## src/rtl/ex_dispatch_pkg.sv

```systemverilog
// Shared types for the execute-side dispatch block: ALU op encoding, branch
// types, RS/CDB packet structs and the EX-stage register layout.
package ex_dispatch_pkg;

  localparam int unsigned NUM_RS = 4;
  localparam int unsigned XLEN   = 32;
  localparam int unsigned ROB_W  = 5;

  typedef enum logic [3:0] {
    ALU_ADD  = 4'd0,
    ALU_SUB  = 4'd1,
    ALU_AND  = 4'd2,
    ALU_OR   = 4'd3,
    ALU_XOR  = 4'd4,
    ALU_SLL  = 4'd5,
    ALU_SRL  = 4'd6,
    ALU_SRA  = 4'd7,
    ALU_SLT  = 4'd8,
    ALU_SLTU = 4'd9
  } alu_op_e;

  localparam logic [1:0] BR_NONE = 2'd0;
  localparam logic [1:0] BR_BEQ  = 2'd1;
  localparam logic [1:0] BR_BNE  = 2'd2;
  localparam logic [1:0] BR_BLT  = 2'd3;

  typedef struct packed {
    alu_op_e          ALU_op;
    logic [ROB_W-1:0] ROB_entry;
    logic [1:0]       branch_type;
    logic [XLEN-1:0]  rs1;
    logic [XLEN-1:0]  rs2;
    logic             load;
    logic             valid_operands;
  } rs_out_t;

  typedef struct packed {
    logic [ROB_W-1:0] dest_ROB_entry;
    logic [XLEN-1:0]  result;
    logic             load_step1;
  } CDB_packet_t;

  typedef struct packed {
    alu_op_e          alu_op;
    logic [ROB_W-1:0] rob_entry;
    logic [1:0]       branch_type;
    logic [XLEN-1:0]  rs1;
    logic [XLEN-1:0]  rs2;
    logic             load;
  } ex_reg_t;

  function automatic ex_reg_t to_ex(input rs_out_t r);
    ex_reg_t e;
    e.alu_op      = r.ALU_op;
    e.rob_entry   = r.ROB_entry;
    e.branch_type = r.branch_type;
    e.rs1         = r.rs1;
    e.rs2         = r.rs2;
    e.load        = r.load;
    return e;
  endfunction

endpackage

```

## src/rtl/ex_dispatch_alu_core.sv

```systemverilog
// Combinational ALU: loads compute an effective address, branches resolve
// their outcome with a zero result, everything else goes through the op table.
module alu_core
  import ex_dispatch_pkg::*;
(
  input  alu_op_e         alu_op,
  input  logic [1:0]      branch_type,
  input  logic            load,
  input  logic [XLEN-1:0] op_a,
  input  logic [XLEN-1:0] op_b,
  output logic [XLEN-1:0] result,
  output logic            branch_taken
);

  logic [4:0] shamt;

  always_comb begin
    shamt        = op_b[4:0];
    result       = '0;
    branch_taken = 1'b0;
    if (load) begin
      result = op_a + op_b;
    end else if (branch_type != BR_NONE) begin
      case (branch_type)
        BR_BEQ:  branch_taken = (op_a == op_b);
        BR_BNE:  branch_taken = (op_a != op_b);
        default: branch_taken = ($signed(op_a) < $signed(op_b));
      endcase
    end else begin
      case (alu_op)
        ALU_ADD:  result = op_a + op_b;
        ALU_SUB:  result = op_a - op_b;
        ALU_AND:  result = op_a & op_b;
        ALU_OR:   result = op_a | op_b;
        ALU_XOR:  result = op_a ^ op_b;
        ALU_SLL:  result = op_a << shamt;
        ALU_SRL:  result = op_a >> shamt;
        ALU_SRA:  result = XLEN'($signed(op_a) >>> shamt);
        ALU_SLT:  result = {{(XLEN-1){1'b0}}, ($signed(op_a) < $signed(op_b))};
        ALU_SLTU: result = {{(XLEN-1){1'b0}}, (op_a < op_b)};
        default:  result = '0;
      endcase
    end
  end

endmodule

```

## src/rtl/ex_dispatch.sv

```systemverilog
// Picks one ready reservation station per cycle, runs it through EX and holds
// the result in OUT until the CDB grants it. EX_DISPATCH_RR_EN selects
// round-robin arbitration; otherwise RS0 has fixed highest priority.
module ex_dispatch
  import ex_dispatch_pkg::*;
(
  input  logic        clk,
  input  logic        reset,
  input  logic        mispredicted,
  input  rs_out_t     rs0_data,
  input  rs_out_t     rs1_data,
  input  rs_out_t     rs2_data,
  input  rs_out_t     rs3_data,
  output logic [3:0]  consumed_bus,
  output logic        cdb_req,
  input  logic        cdb_grant,
  output CDB_packet_t cdb_out,
  output logic        branch_taken
);

  logic        ex_valid_q, ex_valid_d;
  ex_reg_t     ex_q, ex_d;
  logic        out_valid_q, out_valid_d;
  CDB_packet_t out_q, out_d;
  logic        br_q, br_d;
`ifdef EX_DISPATCH_RR_EN
  logic [1:0]  rr_ptr_q, rr_ptr_d;
`endif

  logic [3:0]      ready;
  logic [1:0]      base, idx, gidx;
  logic            found, granted;
  logic            out_free, ex_ready, ex_move, sel_en;
  logic [XLEN-1:0] alu_result;
  logic            alu_br;

  assign out_free = ~out_valid_q | cdb_grant;
  assign ex_ready = ~ex_valid_q | out_free;
  assign ex_move  = ex_valid_q & out_free;
  // Holding selection off during flush/reset keeps the stations' data intact.
  assign sel_en   = ex_ready & ~mispredicted & ~reset;

  always_comb begin
    ready = {rs3_data.valid_operands, rs2_data.valid_operands,
             rs1_data.valid_operands, rs0_data.valid_operands};
`ifdef EX_DISPATCH_RR_EN
    base = rr_ptr_q;
`else
    base = '0;
`endif
    idx   = '0;
    gidx  = '0;
    found = 1'b0;
    for (int unsigned k = 0; k < NUM_RS; k++) begin
      idx = base + 2'(k);
      if (!found && ready[idx]) begin
        found = 1'b1;
        gidx  = idx;
      end
    end
    granted      = found & sel_en;
    consumed_bus = '0;
    if (granted) consumed_bus[gidx] = 1'b1;
  end

  alu_core u_alu (
    .alu_op       (ex_q.alu_op),
    .branch_type  (ex_q.branch_type),
    .load         (ex_q.load),
    .op_a         (ex_q.rs1),
    .op_b         (ex_q.rs2),
    .result       (alu_result),
    .branch_taken (alu_br)
  );

  always_comb begin
    ex_d = ex_q;
    if (granted) begin
      case (gidx)
        2'd0:    ex_d = to_ex(rs0_data);
        2'd1:    ex_d = to_ex(rs1_data);
        2'd2:    ex_d = to_ex(rs2_data);
        default: ex_d = to_ex(rs3_data);
      endcase
    end
    ex_valid_d  = ~mispredicted & (granted | (ex_valid_q & ~out_free));

    out_d = out_q;
    br_d  = br_q;
    if (ex_move) begin
      out_d.dest_ROB_entry = ex_q.rob_entry;
      out_d.result         = alu_result;
      out_d.load_step1     = ex_q.load;
      br_d                 = alu_br;
    end
    out_valid_d = ~mispredicted & (ex_move | (out_valid_q & ~cdb_grant));
`ifdef EX_DISPATCH_RR_EN
    rr_ptr_d = granted ? gidx + 2'd1 : rr_ptr_q;
`endif
  end

  always_ff @(posedge clk) begin
    if (reset) begin
      ex_valid_q  <= 1'b0;
      ex_q        <= '0;
      out_valid_q <= 1'b0;
      out_q       <= '0;
      br_q        <= 1'b0;
`ifdef EX_DISPATCH_RR_EN
      rr_ptr_q    <= '0;
`endif
    end else begin
      ex_valid_q  <= ex_valid_d;
      ex_q        <= ex_d;
      out_valid_q <= out_valid_d;
      out_q       <= out_d;
      br_q        <= br_d;
`ifdef EX_DISPATCH_RR_EN
      rr_ptr_q    <= rr_ptr_d;
`endif
    end
  end

  assign cdb_req      = out_valid_q;
  assign cdb_out      = out_q;
  assign branch_taken = br_q;

endmodule

```

## config.mk

```make
export PLATFORM = asap7
export DESIGN_NAME = ex_dispatch
export DESIGN_NICKNAME = d
export VERILOG_FILES = /design/src/rtl/ex_dispatch_pkg.sv /design/src/rtl/ex_dispatch_alu_core.sv /design/src/rtl/ex_dispatch.sv
export SDC_FILE = /design/constraint.sdc
export NUM_CORES = 1
export LEC_CHECK = 0
export BUFFER_PORTS_ARGS = -buffer_cell BUFx4_ASAP7_75t_R
export CAP_MARGIN = 20
export CORE_ASPECT_RATIO = 0.5
export CORE_UTILIZATION = 55
export CORNER = BC
export DETAILED_ROUTE_END_ITERATION = 16
export GPL_TIMING_DRIVEN = 0
export PLACE_DENSITY = 0.81
export SLEW_MARGIN = 20
export SYNTH_ARGS = -nofsm -noshare
export SYNTH_HDL_FRONTEND = slang
export SYNTH_SLANG_ARGS = --single-unit
```

## constraint.sdc

```tcl
# times in ps, capacitances in fF
create_clock -name clk -period 430 [get_ports clk]
set_clock_uncertainty 5 [all_clocks]
set_input_delay 86 -clock clk [delete_from_list [all_inputs] [get_ports clk]]
set_output_delay 86 -clock clk [all_outputs]
set_load 1 [all_outputs]
```

==> results of run 1 <==
## layer usage
layer	GRT usage (%)	share of wire, %
M2	45.2	28
M3	38.1	41
M4	14.3	23
M5	7.87	6.5
M6	1.38	1.4
M7	0	0.069
## cell usage after synthesis (23+ instances only)
master / count / area share, %
OR3x1_ASAP7_75t_R: 175 / 6.2
AND2x2_ASAP7_75t_R: 169 / 6.0
MAJx2_ASAP7_75t_R: 37 / 2.0
OA211x2_ASAP7_75t_R: 268 / 13
OA21x2_ASAP7_75t_R: 124 / 5.1
AND3x1_ASAP7_75t_R: 67 / 2.4
XNOR2x2_ASAP7_75t_R: 59 / 3.8
OR2x2_ASAP7_75t_R: 101 / 3.6
AO21x1_ASAP7_75t_R: 245 / 8.7
BUFx2_ASAP7_75t_R: 207 / 6.1
NAND2x1_ASAP7_75t_R: 113 / 4.0
DFFHQNx1_ASAP7_75t_R: 117 / 14
INVx1_ASAP7_75t_R: 111 / 2.0
AO221x1_ASAP7_75t_R: 23 / 1.4
OR4x1_ASAP7_75t_R: 26 / 1.1
AO32x1_ASAP7_75t_R: 29 / 1.4
AO222x2_ASAP7_75t_R: 78 / 5.5
NOR2x1_ASAP7_75t_R: 27 / 0.96
## worst paths after layout
| check | end |
|---|---|
| setup / recovery | cdb_out[1]$_SDFFE_PP0P_ |
| hold / removal | cdb_out[20]$_SDFFE_PP0P_ |
| setup reg to reg | cdb_out[1]$_SDFFE_PP0P_ |
| hold reg to reg | cdb_out[20]$_SDFFE_PP0P_ |
## sequential cells by signal, summed over array words and instances (netlist names)
name          flops
ex_q             76
cdb_out          38
branch_taken      1
cdb_req           1
ex_valid_q        1
## layout make-up
type | instances | share of cell area [%]
Multi-Input combinational cell | 1744 | 64.5
Clock buffer | 19 | 2.02
Sequential cell | 117 | 11.6
Buffer | 224 | 5.74
Clock inverter | 13 | 0.745
Inverter | 114 | 1.71
Timing Repair Buffer | 360 | 12.4
Tap cell | 138 | 1.36
## power by group through the flow
stage	logic (mW)	registers, mW	clock network [mW]
after floorplan	0.911	0.480	0
final	1.23	0.478	0.683
after detailed placement	1.18	0.487	0
after CTS	1.19	0.477	0.677
after global routing	1.24	0.478	0.695
after global placement	1.18	0.487	0
## worst max-delay path, stage by stage (launching register included)
cell and delay (ps):
DFFHQNx1_ASAP7_75t_R 37, BUFx6f_ASAP7_75t_R 17, BUFx12f_ASAP7_75t_R 30, OA222x2_ASAP7_75t_R 25, OA31x2_ASAP7_75t_R 24, OAI21x1_ASAP7_75t_R 14, AND5x2_ASAP7_75t_R 34, OR3x1_ASAP7_75t_R 15
OA21x2_ASAP7_75t_R 17, MAJx2_ASAP7_75t_R 18, FAx1_ASAP7_75t_R 23, OR4x1_ASAP7_75t_R 35, OA21x2_ASAP7_75t_R 15, AND3x1_ASAP7_75t_R 12, OA211x2_ASAP7_75t_R 27, AO21x1_ASAP7_75t_R 18
AOI221x1_ASAP7_75t_R 11
## repair_timing
action | CTS | global route
setup endpoints to repair | 2 | 7
pin swaps | 0 | 4
resized for setup | 2 | 4
setup buffers | 1 | 4
## cell usage in the layout, fill, tap and decap left out, drive strengths merged, types with 101 or more instances in the layout
| cell type | instances |
|---|---|
| BUF | 603 |
| OA211 | 268 |
| AO21 | 245 |
| OR3 | 175 |
| AND2 | 169 |
| OA21 | 124 |
| INV | 123 |
| DFFHQN | 117 |
| NAND2 | 114 |
| OR2 | 101 |
## cell families after synthesis
kind of cell             Yosys count  share of synthesized area [%]
flip-flops                       117                           13.9
AO/OA/AOI/OAI                    898                           43.0
buffers and inverters            340                           8.92
adder cells (fa/ha/maj)           40                           2.22
XOR/XNOR                          85                           5.56
AND/OR/NAND/NOR                  721                           26.4
==> Flow_metrics.wiki, run 1 <==
{| class="wikitable"
! Metric !! Value
|-
| Sort of element at the start of the critical path || flop
|-
| Violations in the final reports || negative setup slack
|-
| Chip Width || 31.9 µm
|-
| Lkg Pwr || 214 nW
|-
| Sw frac || 37.1%
|-
| Switching pwr || 0.886 mW
|-
| Cells on worst reg2reg path || 16
|-
| Number of placement rows || 55
|-
| Post-layout power || 2.39 mW
|-
| HPWL after detailed placement || 8280 µm
|-
| H-tree depth || 4
|-
| Peak supply drop || 0.00471 V
|-
| Number of design rule violations left after detail routing || 0
|-
| Clock network fraction of total power || 28.6%
|-
| Overflow left after global routing || 0
|-
| Highest clock rate || 2300 MHz
|-
| Max-slew headroom || 66.5%
|-
| Clock insertion delay at the later pin of the skew report || 65 ps
|-
| Area growth syn-to-layout || 19.9%
|-
| WL M3 || 4140 µm
|-
| Final hold violation count || 0
|-
| Yosys warns || 1
|-
| Starting DRC count in detailed routing || 925
|-
| Std-Cell Core Area || 443 µm²
|-
| CTS tree || built
|-
| Number of instances on the worst hold path || 1
|-
| Routed len/inst || 3.72 µm
|-
| Number of instances in the synthesized netlist || 2201
|-
| Design area || 295 µm²
|-
| Largest net degree at the start of global routing || 29
|-
| Full die area || 542 µm²
|-
| Power per unit of standard cell area || 8090 nW/µm²
|-
| Iteration count of the initial detailed-routing pass || 4
|-
| Clock buffer depth || 2
|-
| Post-layout net count || 2893
|-
| Seq pwr share || 20.0%
|-
| Hold-fix buffers at CTS || 0
|-
| Area taken by multi-input logic gates || 190 µm²
|-
| Final-report max-slew violation count || 0
|-
| Global-route wire length before repair || 14000 µm
|-
| Seq. cell area || 34.1 µm²
|-
| M4 WL post-DR || 2380 µm
|-
| Port Buf Inserts || 355
|-
| Initial core utilization || 55.5%
|-
| Worst setup path category || reg2reg
|-
| Cell Area, Placed || 287 µm²
|-
| Final cell utilization of the core || 66.6%
|-
| Register bit count reported by yosys || 117
|-
| Most used flip-flop cell after synthesis || DFFHQNx1_ASAP7_75t_R
|-
| Final-layout fill cell count || 2409
|-
| Routed Wire Length || 10200 µm
|-
| Final setup TNS || -5.15 ps
|-
| Register-to-Register Setup Slack || -5 ps
|-
| Final ANT Viol Nets || 0
|-
| Outcome || finished with violations
|-
| Post-Place Worst Slack || -0.352 ps
|-
| Total global routing track utilization || 21.5%
|-
| Origin of the worst min-delay path || cdb_out[20]$_SDFFE_PP0P_
|-
| Placer congestion estimate || 0.755
|-
| Max-capacitance violation count || 0
|-
| Clock period minus final worst setup slack || 435 ps
|-
| Yosys cell types || 45
|-
| Mapped Nets || 2516
|-
| Post-synth design cell area || 246 µm²
|-
| FF-to-FF Start || ex_q[2]$_SDFFE_PP0P_
|-
| Finish-stage setup viols || 2
|-
| Sink count of the clock tree || 117
|-
| Clock-pin transition on the worst setup and hold timing paths || 10 ps
|-
| Dpl cells || 2694
|-
| Via total after detailed routing || 27300
|-
| CTS Buf Count || 17
|-
| Clock root buffer || BUFx8_ASAP7_75t_R
|-
| Routed via count divided by cell count || 9.99
|-
| Internal power || 1.50 mW
|-
| Start point of the critical path || ex_q[2]$_SDFFE_PP0P_
|-
| Syn Area/Cell || 0.112 µm²
|-
| Signal arrival time at the worst endpoint || 477 ps
|-
| Worst-path maximum fanout || 28
|-
| Slew @ Worst Pin || 107 ps
|-
| RSZ-0062 raised after global routing || true
|-
| M2 Routed Length || 2820 µm
|-
| Hold Path Class || reg2reg
|-
| Worst EP required || 471 ps
|-
| Async set-reset flop share out of synthesis || 0%
|-
| Worst Setup End Kind || flop
|-
| Relative contribution of combinational cells to total power || 51.4%
|-
| Worst hold margin || 40.1 ps
|-
| Final worst-path setup slack || -5.08 ps
|-
| I/O Pins || 356
|-
| Sequential cell area fraction in the yosys report || 13.9%
|-
| Finished Layout Cells || 2729
|-
| Share of the clock period used by the worst path || 101%
|-
| Vias in the first global route || 23000
|-
| Share of layout cells above drive strength 1 || 58.9%
|-
| Overall die height || 17.0 µm
|-
| Count of antenna diodes in the layout || 0
|}
(Power assumes the default switching activity.)
==> run 2: changes to the inputs <==
--- a/config.mk
+++ b/config.mk
@@ -16,4 +16,6 @@
 export SLEW_MARGIN = 20
 export SYNTH_ARGS = -nofsm -noshare
 export SYNTH_HDL_FRONTEND = slang
+export SYNTH_HIERARCHICAL = 1
+export SYNTH_MINIMUM_KEEP_SIZE = 0
 export SYNTH_SLANG_ARGS = --single-unit
==> run 2 against run 1 <==
The run still ends with negative setup slack unresolved; total power rose by 3.5%; sequential cell count is the same; die area up 1.0%; setup slack worse by 25 ps; sequential power decreased by 2%; largest cell class unchanged.
==> Flow_metrics.wiki, run 2 <==
{| class="wikitable"
! Metric !! Value
|-
| Slew @ Worst Pin || 105 ps (-2.25 ps)
|-
| Origin of the worst min-delay path || ex_q[10]$_SDFFE_PP0P_
|-
| Combinational family with the most area after synthesis || compound AO/OA/AOI/OAI gates
|-
| FF-to-FF Start || ex_q[43]$_SDFFE_PP0P_
|-
| Post-synthesis compound-gate area fraction || 44.5% (+1.5 points)
|-
| Share of layout cells above drive strength 1 || 48.3% (-11 points)
|-
| Number of design rule violations left after detail routing || 0 (unchanged)
|-
| Lkg Pwr || 207 nW (-3.1%)
|-
| Via total after detailed routing || 25900 (-4.9%)
|-
| Library cell with the highest instance count after synthesis || AO21x1_ASAP7_75t_R
|-
| Std-Cell Core Area || 446 µm² (+0.54%)
|-
| Async set-reset flop share out of synthesis || 0% (unchanged)
|-
| Placer congestion estimate || 0.752 (-0.44%)
|-
| Largest Register || ex_q
|-
| Ordered cell list for the critical path || INVx1 > BUFx6f > BUFx6f > INVx1 > MAJx2 > OA21x2 > NAND3x1 > AOI21x1 > OA21x2 > OR3x1 > OA211x2 > MAJx2 > FAx1 > OR4x1 > OA21x2 > AND3x1 > OA211x2 > OAI22x1 > AO21x2 > OR3x1 > OA211x2
|-
| Global-route wire length before repair || 13600 µm (-3.4%)
|-
| H-tree depth || 4 (unchanged)
|-
| Iteration count of the initial detailed-routing pass || 4 (unchanged)
|-
| Delay contributed by the slowest stage of the critical path || 39 ps (+3 ps)
|-
| Switching pwr || 0.930 mW (+4.9%)
|-
| Relative contribution of combinational cells to total power || 53.2% (+1.8 points)
|-
| Register-to-Register Setup Slack || -30 ps (-25 ps)
|-
| Outcome || finished with violations
|-
| Yosys warns || 33 (+32)
|-
| Finish-stage setup viols || 2 (unchanged)
|-
| Most used flip-flop cell after synthesis || DFFHQNx1_ASAP7_75t_R
|-
| Crit-path leading delay family || compound AO/OA/AOI/OAI gates
|-
| Slowest cell on the critical path || DFFHQNx1_ASAP7_75t_R
|-
| Number of placement rows || 55 (unchanged)
|-
| Overall die height || 17.0 µm (+0.50%)
|-
| Post-layout net count || 2967 (+2.6%)
|-
| Final cell utilization of the core || 67.8% (+1.2 points)
|-
| Share of synthesized cell area in and, or, nand and nor gates || 21.7% (-4.8 points)
|-
| Share of the clock period used by the worst path || 107% (+5.8 points)
|-
| Seq. cell area || 34.1 µm² (about the same)
|-
| Clock root buffer || BUFx8_ASAP7_75t_R
|-
| Power per unit of standard cell area || 8180 nW/µm² (+1.1%)
|-
| I/O Pins || 356 (unchanged)
|-
| Clock period minus final worst setup slack || 460 ps (+25.0 ps)
|-
| Leading cell types by count after synthesis || AO21x1_ASAP7_75t_R, INVx1_ASAP7_75t_R, BUFx2_ASAP7_75t_R, AND2x2_ASAP7_75t_R, OA211x2_ASAP7_75t_R
|-
| Final worst-path setup slack || -30.1 ps (-25.0 ps)
|-
| Max-capacitance violation count || 0 (unchanged)
|-
| Routed via count divided by cell count || 9.26 (-7.3%)
|-
| Final hold violation count || 0 (unchanged)
|-
| Buffers plus inverters on the worst setup path || 4 (+2)
|-
| Final setup TNS || -47.8 ps (-42.6 ps)
|-
| Yosys cell types || 49 (+8.9%)
|-
| Highest clock rate || 2170 MHz (-5.4%)
|-
| Clock insertion delay at the later pin of the skew report || 63 ps (-2 ps)
|-
| Seq pwr share || 19.0% (-1.0 points)
|-
| Chip Width || 32.1 µm (+0.52%)
|-
| Worst Setup End Kind || flop
|-
| Area growth syn-to-layout || 21.4%
|-
| Overflow left after global routing || 0 (unchanged)
|-
| Finished Layout Cells || 2802 (+2.7%)
|-
| Max-slew headroom || 67.2% (+0.70 points)
|-
| Initial core utilization || 55.9% (+0.32 points)
|-
| Sort of element at the start of the critical path || flop
|-
| Worst EP required || 480 ps (+9 ps)
|-
| Start point of the critical path || ex_q[43]$_SDFFE_PP0P_
|-
| Register bit count reported by yosys || 117 (unchanged)
|-
| Largest area contributor in the netlist || DFFHQNx1_ASAP7_75t_R
|-
| Syn Area/Cell || 0.112 µm² (-0.24%)
|-
| Starting DRC count in detailed routing || 897 (-3.0%)
|-
| Routed Wire Length || 9670 µm (-4.8%)
|-
| Sequential cell area fraction in the yosys report || 13.7% (-0.15 points)
|-
| Clock-pin transition on the worst setup and hold timing paths || 10 ps (about the same)
|-
| Post-synth design cell area || 249 µm² (+1.1%)
|-
| Violations in the final reports || negative setup slack
|-
| Final-layout fill cell count || 2397 (-0.50%)
|-
| Hold Path Class || reg2reg
|-
| Post-synth top area share || 13.7% (-0.15 points)
|-
| Sink count of the clock tree || 117 (unchanged)
|-
| Full die area || 547 µm² (+1.0%)
|-
| Worst-path maximum fanout || 5 (-82%)
|-
| Area taken by multi-input logic gates || 189 µm² (-0.51%)
|-
| Number of instances in the synthesized netlist || 2231 (+1.4%)
|-
| Synthesized-area fraction occupied by xor and xnor cells || 6.33% (+0.78 points)
|-
| Signal arrival time at the worst endpoint || 510 ps (+34 ps)
|-
| HPWL after detailed placement || 8010 µm (-3.2%)
|-
| Peak supply drop || 0.00436 V (-7.6%)
|-
| Port Buf Inserts || 352 (-0.85%)
|-
| Dpl cells || 2721 (+1.0%)
|-
| Mapped Nets || 2546 (+1.2%)
|-
| Final ANT Viol Nets || 0 (unchanged)
|-
| Largest net degree at the start of global routing || 20 (-31%)
|-
| Count of antenna diodes in the layout || 0 (unchanged)
|-
| Top cells by area, synth || DFFHQNx1_ASAP7_75t_R, AO21x1_ASAP7_75t_R, AOI221x1_ASAP7_75t_R
|-
| Vias in the first global route || 22100 (-3.9%)
|-
| Internal power || 1.54 mW (+2.7%)
|-
| CTS tree || built
|-
| Number of flip-flops in the largest register || 76 (unchanged)
|-
| Worst setup path category || reg2reg
|-
| Post-Place Worst Slack || -61.9 ps (-61.5 ps)
|-
| Clock buffer depth || 2 (unchanged)
|-
| Routed len/inst || 3.45 µm (-7.3%)
|-
| Most frequent cells in the layout || BUFx4_ASAP7_75t_R, AO21x1_ASAP7_75t_R, BUFx2_ASAP7_75t_R
|-
| Total global routing track utilization || 20.6% (-0.93 points)
|-
| Clock network fraction of total power || 27.8% (-0.8 points)
|-
| Sw frac || 37.6% (+0.50 points)
|-
| CTS Buf Count || 17 (unchanged)
|-
| Fraction of the mapped netlist area in adder cells || 3.51% (+1.3 points)
|-
| Leading cell type in the layout, fill and taps excluded || BUFx4_ASAP7_75t_R
|-
| RSZ-0062 raised after global routing || true
|-
| Final-report max-slew violation count || 0 (unchanged)
|}
## run 2: cell types whose count changed after synthesis, sizes merged, moves of 50 or more
cell    change
AO21       +50
AO222      -74
AOI21      +76
AOI221     +70
INV        +89
NOR2       +53
OA211     -148
OAI22      +75
OR2        -51
OR3        -86
## run 2: through the flow
stage               total power [mW]  area (µm²)  hold slack, ps
global route                    2.51         302            38.0
floorplan                       1.43         249            35.6
finish                          2.47         302            37.5
detailed placement              1.72         289            36.8
global placement                1.71         289            37.1
CTS                             2.43         301            36.3
## run 2: power groups by stage
| stage | Clock (mW) | Sequential [mW] | Combinational [mW] |
|---|---|---|---|
| after floorplan | 0 | 0.477 | 0.950 |
| after global placement | 0 | 0.481 | 1.23 |
| after detailed placement | 0 | 0.481 | 1.24 |
| after CTS | 0.692 | 0.470 | 1.27 |
| after global routing | 0.704 | 0.471 | 1.33 |
| final | 0.689 | 0.470 | 1.32 |
## run 2: path summary, 6_finish.rpt
kind,to,cells past startpoint
worst max-delay path,cdb_out[1]$_SDFFE_PP0P_,21
worst min-delay path,ex_q[10]$_SDFFE_PP0P_,1
worst max register to register,cdb_out[1]$_SDFFE_PP0P_,21
worst min register to register,ex_q[10]$_SDFFE_PP0P_,1
## run 2: cell families (layout without fill, tap and decap cells)
| family | count (synthesis) | after routing |
|---|---|---|
| and+or+nand+nor | 605 | 605 |
| buffers and inverters | 426 | 859 |
| DFF | 117 | 117 |
| AOI/OAI and AO/OA | 920 | 920 |
| adders and majority gates | 65 | 65 |
| xor gates and xnor gates | 98 | 98 |
## run 2: layout make-up
type / count / area share (%)
repair buffers: 403 / 13.4
flip-flops and latches: 117 / 11.3
multi-input cells: 1688 / 62.6
clock inverters: 11 / 0.352
plain buffers: 222 / 5.89
inverters: 203 / 3.06
clock buffers: 20 / 2.08
well taps: 138 / 1.33
## run 2: worst register-to-register path: stages (launching register included)
cell	delay (ps)
DFFHQNx1_ASAP7_75t_R	39
INVx1_ASAP7_75t_R	11
BUFx6f_ASAP7_75t_R	14
BUFx6f_ASAP7_75t_R	15
INVx1_ASAP7_75t_R	16
MAJx2_ASAP7_75t_R	29
OA21x2_ASAP7_75t_R	20
NAND3x1_ASAP7_75t_R	19
AOI21x1_ASAP7_75t_R	17
OA21x2_ASAP7_75t_R	22
OR3x1_ASAP7_75t_R	20
OA211x2_ASAP7_75t_R	25
MAJx2_ASAP7_75t_R	23
FAx1_ASAP7_75t_R	23
OR4x1_ASAP7_75t_R	18
OA21x2_ASAP7_75t_R	16
AND3x1_ASAP7_75t_R	21
OA211x2_ASAP7_75t_R	24
OAI22x1_ASAP7_75t_R	10
AO21x2_ASAP7_75t_R	20
OR3x1_ASAP7_75t_R	19
OA211x2_ASAP7_75t_R	26
## run 2: what timing repair did
action | CTS | global route
setup buffers | 39 | 12
cloned | 0 | 0
gates resized for setup | 47 | 18
pin swaps | 18 | 10
hold buffers | 0 | 0
setup endpoints to repair | 5 | 4
## run 2: routing by layer
metal | vias to the layer above | track usage, % | routed length (µm)
M4 | 653 | 16.1 | 2300
M7 | - | 0.180 | 8
M6 | 6 | 1.52 | 145
M2 | 13100 | 43.5 | 2820
M3 | 3197 | 36.0 | 3910
M5 | 115 | 5.05 | 490
M1 | 8900 | - | -
==> run 3: changes to the inputs <==
--- a/config.mk
+++ b/config.mk
@@ -6,13 +6,14 @@
 export NUM_CORES = 1
 export LEC_CHECK = 0
 export BUFFER_PORTS_ARGS = -buffer_cell BUFx4_ASAP7_75t_R
-export CAP_MARGIN = 20
+export CAP_MARGIN = 30
 export CORE_ASPECT_RATIO = 0.5
 export CORE_UTILIZATION = 55
 export CORNER = BC
 export DETAILED_ROUTE_END_ITERATION = 16
 export GPL_TIMING_DRIVEN = 0
 export PLACE_DENSITY = 0.81
+export SETUP_SLACK_MARGIN = 50.0
 export SLEW_MARGIN = 20
 export SYNTH_ARGS = -nofsm -noshare
 export SYNTH_HDL_FRONTEND = slang
==> run 3 against run 2 <==
The flow still finishes with violations (negative setup slack); critical endpoint unchanged; first-iteration DRC count shrank 15%; critical path type unchanged; non-clock buffer count grew 53; largest power group unchanged; via count up 0.41%; clock power up 9.7%; die area unchanged; combinational power about the same; critical path depth grew 1.
==> Flow_metrics.wiki, run 3 (synthesis results as in run 2) <==
{| class="wikitable"
! Metric !! Value
|-
| Outcome || finished with violations
|-
| Violations in the final reports || negative setup slack
|-
| Number of design rule violations left after detail routing || 0 (unchanged)
|-
| Power per unit of standard cell area || 8330 nW/µm² (+1.8%)
|-
| Vias in the first global route || 22100 (+0.090%)
|-
| Port Buf Inserts || 352 (unchanged)
|-
| Share of layout cells above drive strength 1 || 49.5% (+1.2 points)
|-
| Chip Width || 32.1 µm (unchanged)
|-
| Final worst-path setup slack || -22.1 ps (+8.00 ps)
|-
| Largest net degree at the start of global routing || 17 (-15%)
|-
| RSZ-0062 raised after global routing || true
|-
| Iteration count of the initial detailed-routing pass || 5 (+1)
|-
| Count of antenna diodes in the layout || 0 (unchanged)
|-
| Peak supply drop || 0.00456 V (+4.6%)
|-
| Final cell utilization of the core || 69.5% (+1.6 points)
|-
| Finished Layout Cells || 2854 (+1.9%)
|-
| M4 WL post-DR || 2340 µm (+1.8%)
|-
| Share of the clock period used by the worst path || 105% (-1.9 points)
|-
| Clock network fraction of total power || 29.3% (+1.5 points)
|-
| M2 Routed Length || 2820 µm (unchanged)
|-
| Switching pwr || 0.923 mW (-0.74%)
|-
| Total global routing track utilization || 20.5% (-0.14 points)
|-
| GR Layer Usage M3 || 35.9% (-0.084 points)
|-
| Clock-pin transition on the worst setup and hold timing paths || 10 ps (about the same)
|-
| CTS tree || built
|-
| Sw frac || 35.8% (-1.8 points)
|-
| Global-route wire length before repair || 13500 µm (-0.70%)
|-
| Overall die height || 17.0 µm (unchanged)
|-
| GRT Max-Usage Layer || M2
|-
| Worst EP required || 479 ps (about the same)
|-
| WL M3 || 3990 µm (+2.1%)
|-
| Starting DRC count in detailed routing || 764 (-15%)
|-
| Clock root buffer || BUFx8_ASAP7_75t_R
|-
| Most frequent cells in the layout || BUFx4_ASAP7_75t_R, AO21x1_ASAP7_75t_R, BUFx2_ASAP7_75t_R
|-
| Sort of element at the start of the critical path || flop
|-
| Final hold violation count || 0 (unchanged)
|-
| Seq pwr share || 18.3% (-0.7 points)
|-
| Number of placement rows || 55 (unchanged)
|-
| Worst setup path category || reg2reg
|-
| Std-Cell Core Area || 446 µm² (unchanged)
|-
| Overflow left after global routing || 0 (unchanged)
|-
| Internal power || 1.66 mW (+7.2%)
|-
| H-tree depth || 4 (unchanged)
|-
| Global Route M4 Usage || 15.9% (-0.21 points)
|-
| Slew @ Worst Pin || 103 ps (-1.94 ps)
|-
| Clock period minus final worst setup slack || 452 ps (-8.00 ps)
|-
| I/O Pins || 356 (unchanged)
|-
| Relative contribution of combinational cells to total power || 52.4% (-0.8 points)
|-
| Largest Register || ex_q
|-
| Max-slew headroom || 67.9% (+0.61 points)
|-
| Routed via count divided by cell count || 9.13 (-1.4%)
|-
| Clock buffer depth || 2 (unchanged)
|-
| Number of flip-flops in the largest register || 76 (unchanged)
|-
| Final ANT Viol Nets || 0 (unchanged)
|-
| Signal arrival time at the worst endpoint || 501 ps (-9 ps)
|-
| HPWL after detailed placement || 7920 µm (-1.1%)
|-
| Hold Path Class || reg2reg
|-
| Post-layout net count || 3020 (+1.8%)
|-
| Worst Setup End Kind || flop
|-
| Dpl cells || 2721 (unchanged)
|-
| CTS Buf Count || 17 (unchanged)
|-
| Final-layout fill cell count || 2414 (+0.71%)
|-
| Full die area || 547 µm² (unchanged)
|-
| Routed len/inst || 3.42 µm (-1.0%)
|-
| Routed Wire Length || 9750 µm (+0.83%)
|-
| Clock insertion delay at the later pin of the skew report || 66 ps (+3 ps)
|-
| Sink count of the clock tree || 117 (unchanged)
|-
| Leading cell type in the layout, fill and taps excluded || BUFx4_ASAP7_75t_R
|-
| Placer congestion estimate || 0.805 (+7.1%)
|-
| Worst-path maximum fanout || 10 (+5)
|-
| Max-capacitance violation count || 0 (unchanged)
|-
| Global routing M2 resource utilization || 43.2% (-0.32 points)
|-
| Via total after detailed routing || 26000 (+0.41%)
|-
| Lkg Pwr || 215 nW (+4.1%)
|-
| Area growth syn-to-layout || 24.3%
|-
| Initial core utilization || 55.9% (unchanged)
|-
| Highest clock rate || 2210 MHz (+1.8%)
|-
| Finish-stage setup viols || 2 (unchanged)
|-
| Final-report max-slew violation count || 0 (unchanged)
|}
run 3: path summary, 6_finish.rpt:
| path | startpoint | endpoint | slack [ps] | depth (start not counted) |
|---|---|---|---|---|
| setup / recovery | ex_q[3]$_SDFFE_PP0P_ | cdb_out[1]$_SDFFE_PP0P_ | -22 | 22 |
| hold / removal | ex_q[29]$_SDFFE_PP0P_ | ex_q[29]$_SDFFE_PP0P_ | 38 | 1 |
| setup reg to reg | ex_q[3]$_SDFFE_PP0P_ | cdb_out[1]$_SDFFE_PP0P_ | -22 | 22 |
| hold reg to reg | ex_q[29]$_SDFFE_PP0P_ | ex_q[29]$_SDFFE_PP0P_ | 38 | 1 |
run 3: cell type report:
cell class / count / area [µm²] / share of cell area (%)
Multi-Input combinational cell: 1688 / 190 / 61.3
Timing Repair Buffer: 455 / 45.8 / 14.8
Sequential cell: 117 / 34.1 / 11.0
Buffer: 223 / 18.6 / 6.02
Inverter: 203 / 9.24 / 2.99
Clock buffer: 24 / 7.64 / 2.47
Tap cell: 138 / 4.02 / 1.30
Clock inverter: 6 / 0.539 / 0.174
run 3: metrics by stage:
stage | setup WS, ps | total power [mW] | hold slack, ps | setup TNS [ps] | instance area, µm²
final | -22.1 | 2.58 | 37.7 | -29.0 | 310
after global routing | -22.3 | 2.61 | 38.9 | -32.8 | 310
after CTS | -21.6 | 2.53 | 29.0 | -30.5 | 307
after detailed placement | -46.5 | 1.72 | 36.7 | -81.0 | 289
after global placement | -44.2 | 1.71 | 37.0 | -75.3 | 289
after floorplan | -5.25 | 1.43 | 35.6 | -5.25 | 249
run 3: critical path, stage by stage, from the launching register on:
cell and delay, ps:
DFFHQNx1_ASAP7_75t_R 42, INVx2_ASAP7_75t_R 10, BUFx6f_ASAP7_75t_R 17, INVx2_ASAP7_75t_R 10, BUFx6f_ASAP7_75t_R 15, NAND2x1_ASAP7_75t_R 9, AO31x2_ASAP7_75t_R 17, AO21x1_ASAP7_75t_R 20
NAND3x1_ASAP7_75t_R 16, AOI21x1_ASAP7_75t_R 14, OA21x2_ASAP7_75t_R 21, OR3x1_ASAP7_75t_R 20, OA211x2_ASAP7_75t_R 25, MAJx2_ASAP7_75t_R 21, FAx1_ASAP7_75t_R 20, OR4x1_ASAP7_75t_R 18
OA21x2_ASAP7_75t_R 16, AND3x1_ASAP7_75t_R 20, OA211x2_ASAP7_75t_R 22, OAI22x1_ASAP7_75t_R 9, AO21x2_ASAP7_75t_R 20, OR3x1_ASAP7_75t_R 20, OA211x2_ASAP7_75t_R 26
run 3: timing repair:
action	in CTS	in global routing
hold buffers	0	0
pin swaps	45	24
setup endpoints to repair	12	18
setup buffers	81	22
gates resized for setup	70	23
run 3: layer usage:
metal | up-vias | share of wire [%]
M6 | 2 | 0.66
M1 | 9003 | -
M3 | 3235 | 41
M5 | 64 | 5.4
M2 | 13200 | 29
M4 | 558 | 24
M7 | - | 0.062
run 3: power by group through the flow:
stage / clock network, mW / logic, mW / registers (mW)
2_1_floorplan: 0 / 0.951 / 0.477
5_1_grt: 0.769 / 1.37 / 0.472
4_1_cts: 0.761 / 1.29 / 0.471
6_report: 0.756 / 1.35 / 0.471
3_5_place_dp: 0 / 1.24 / 0.481
3_3_place_gp: 0 / 1.23 / 0.481
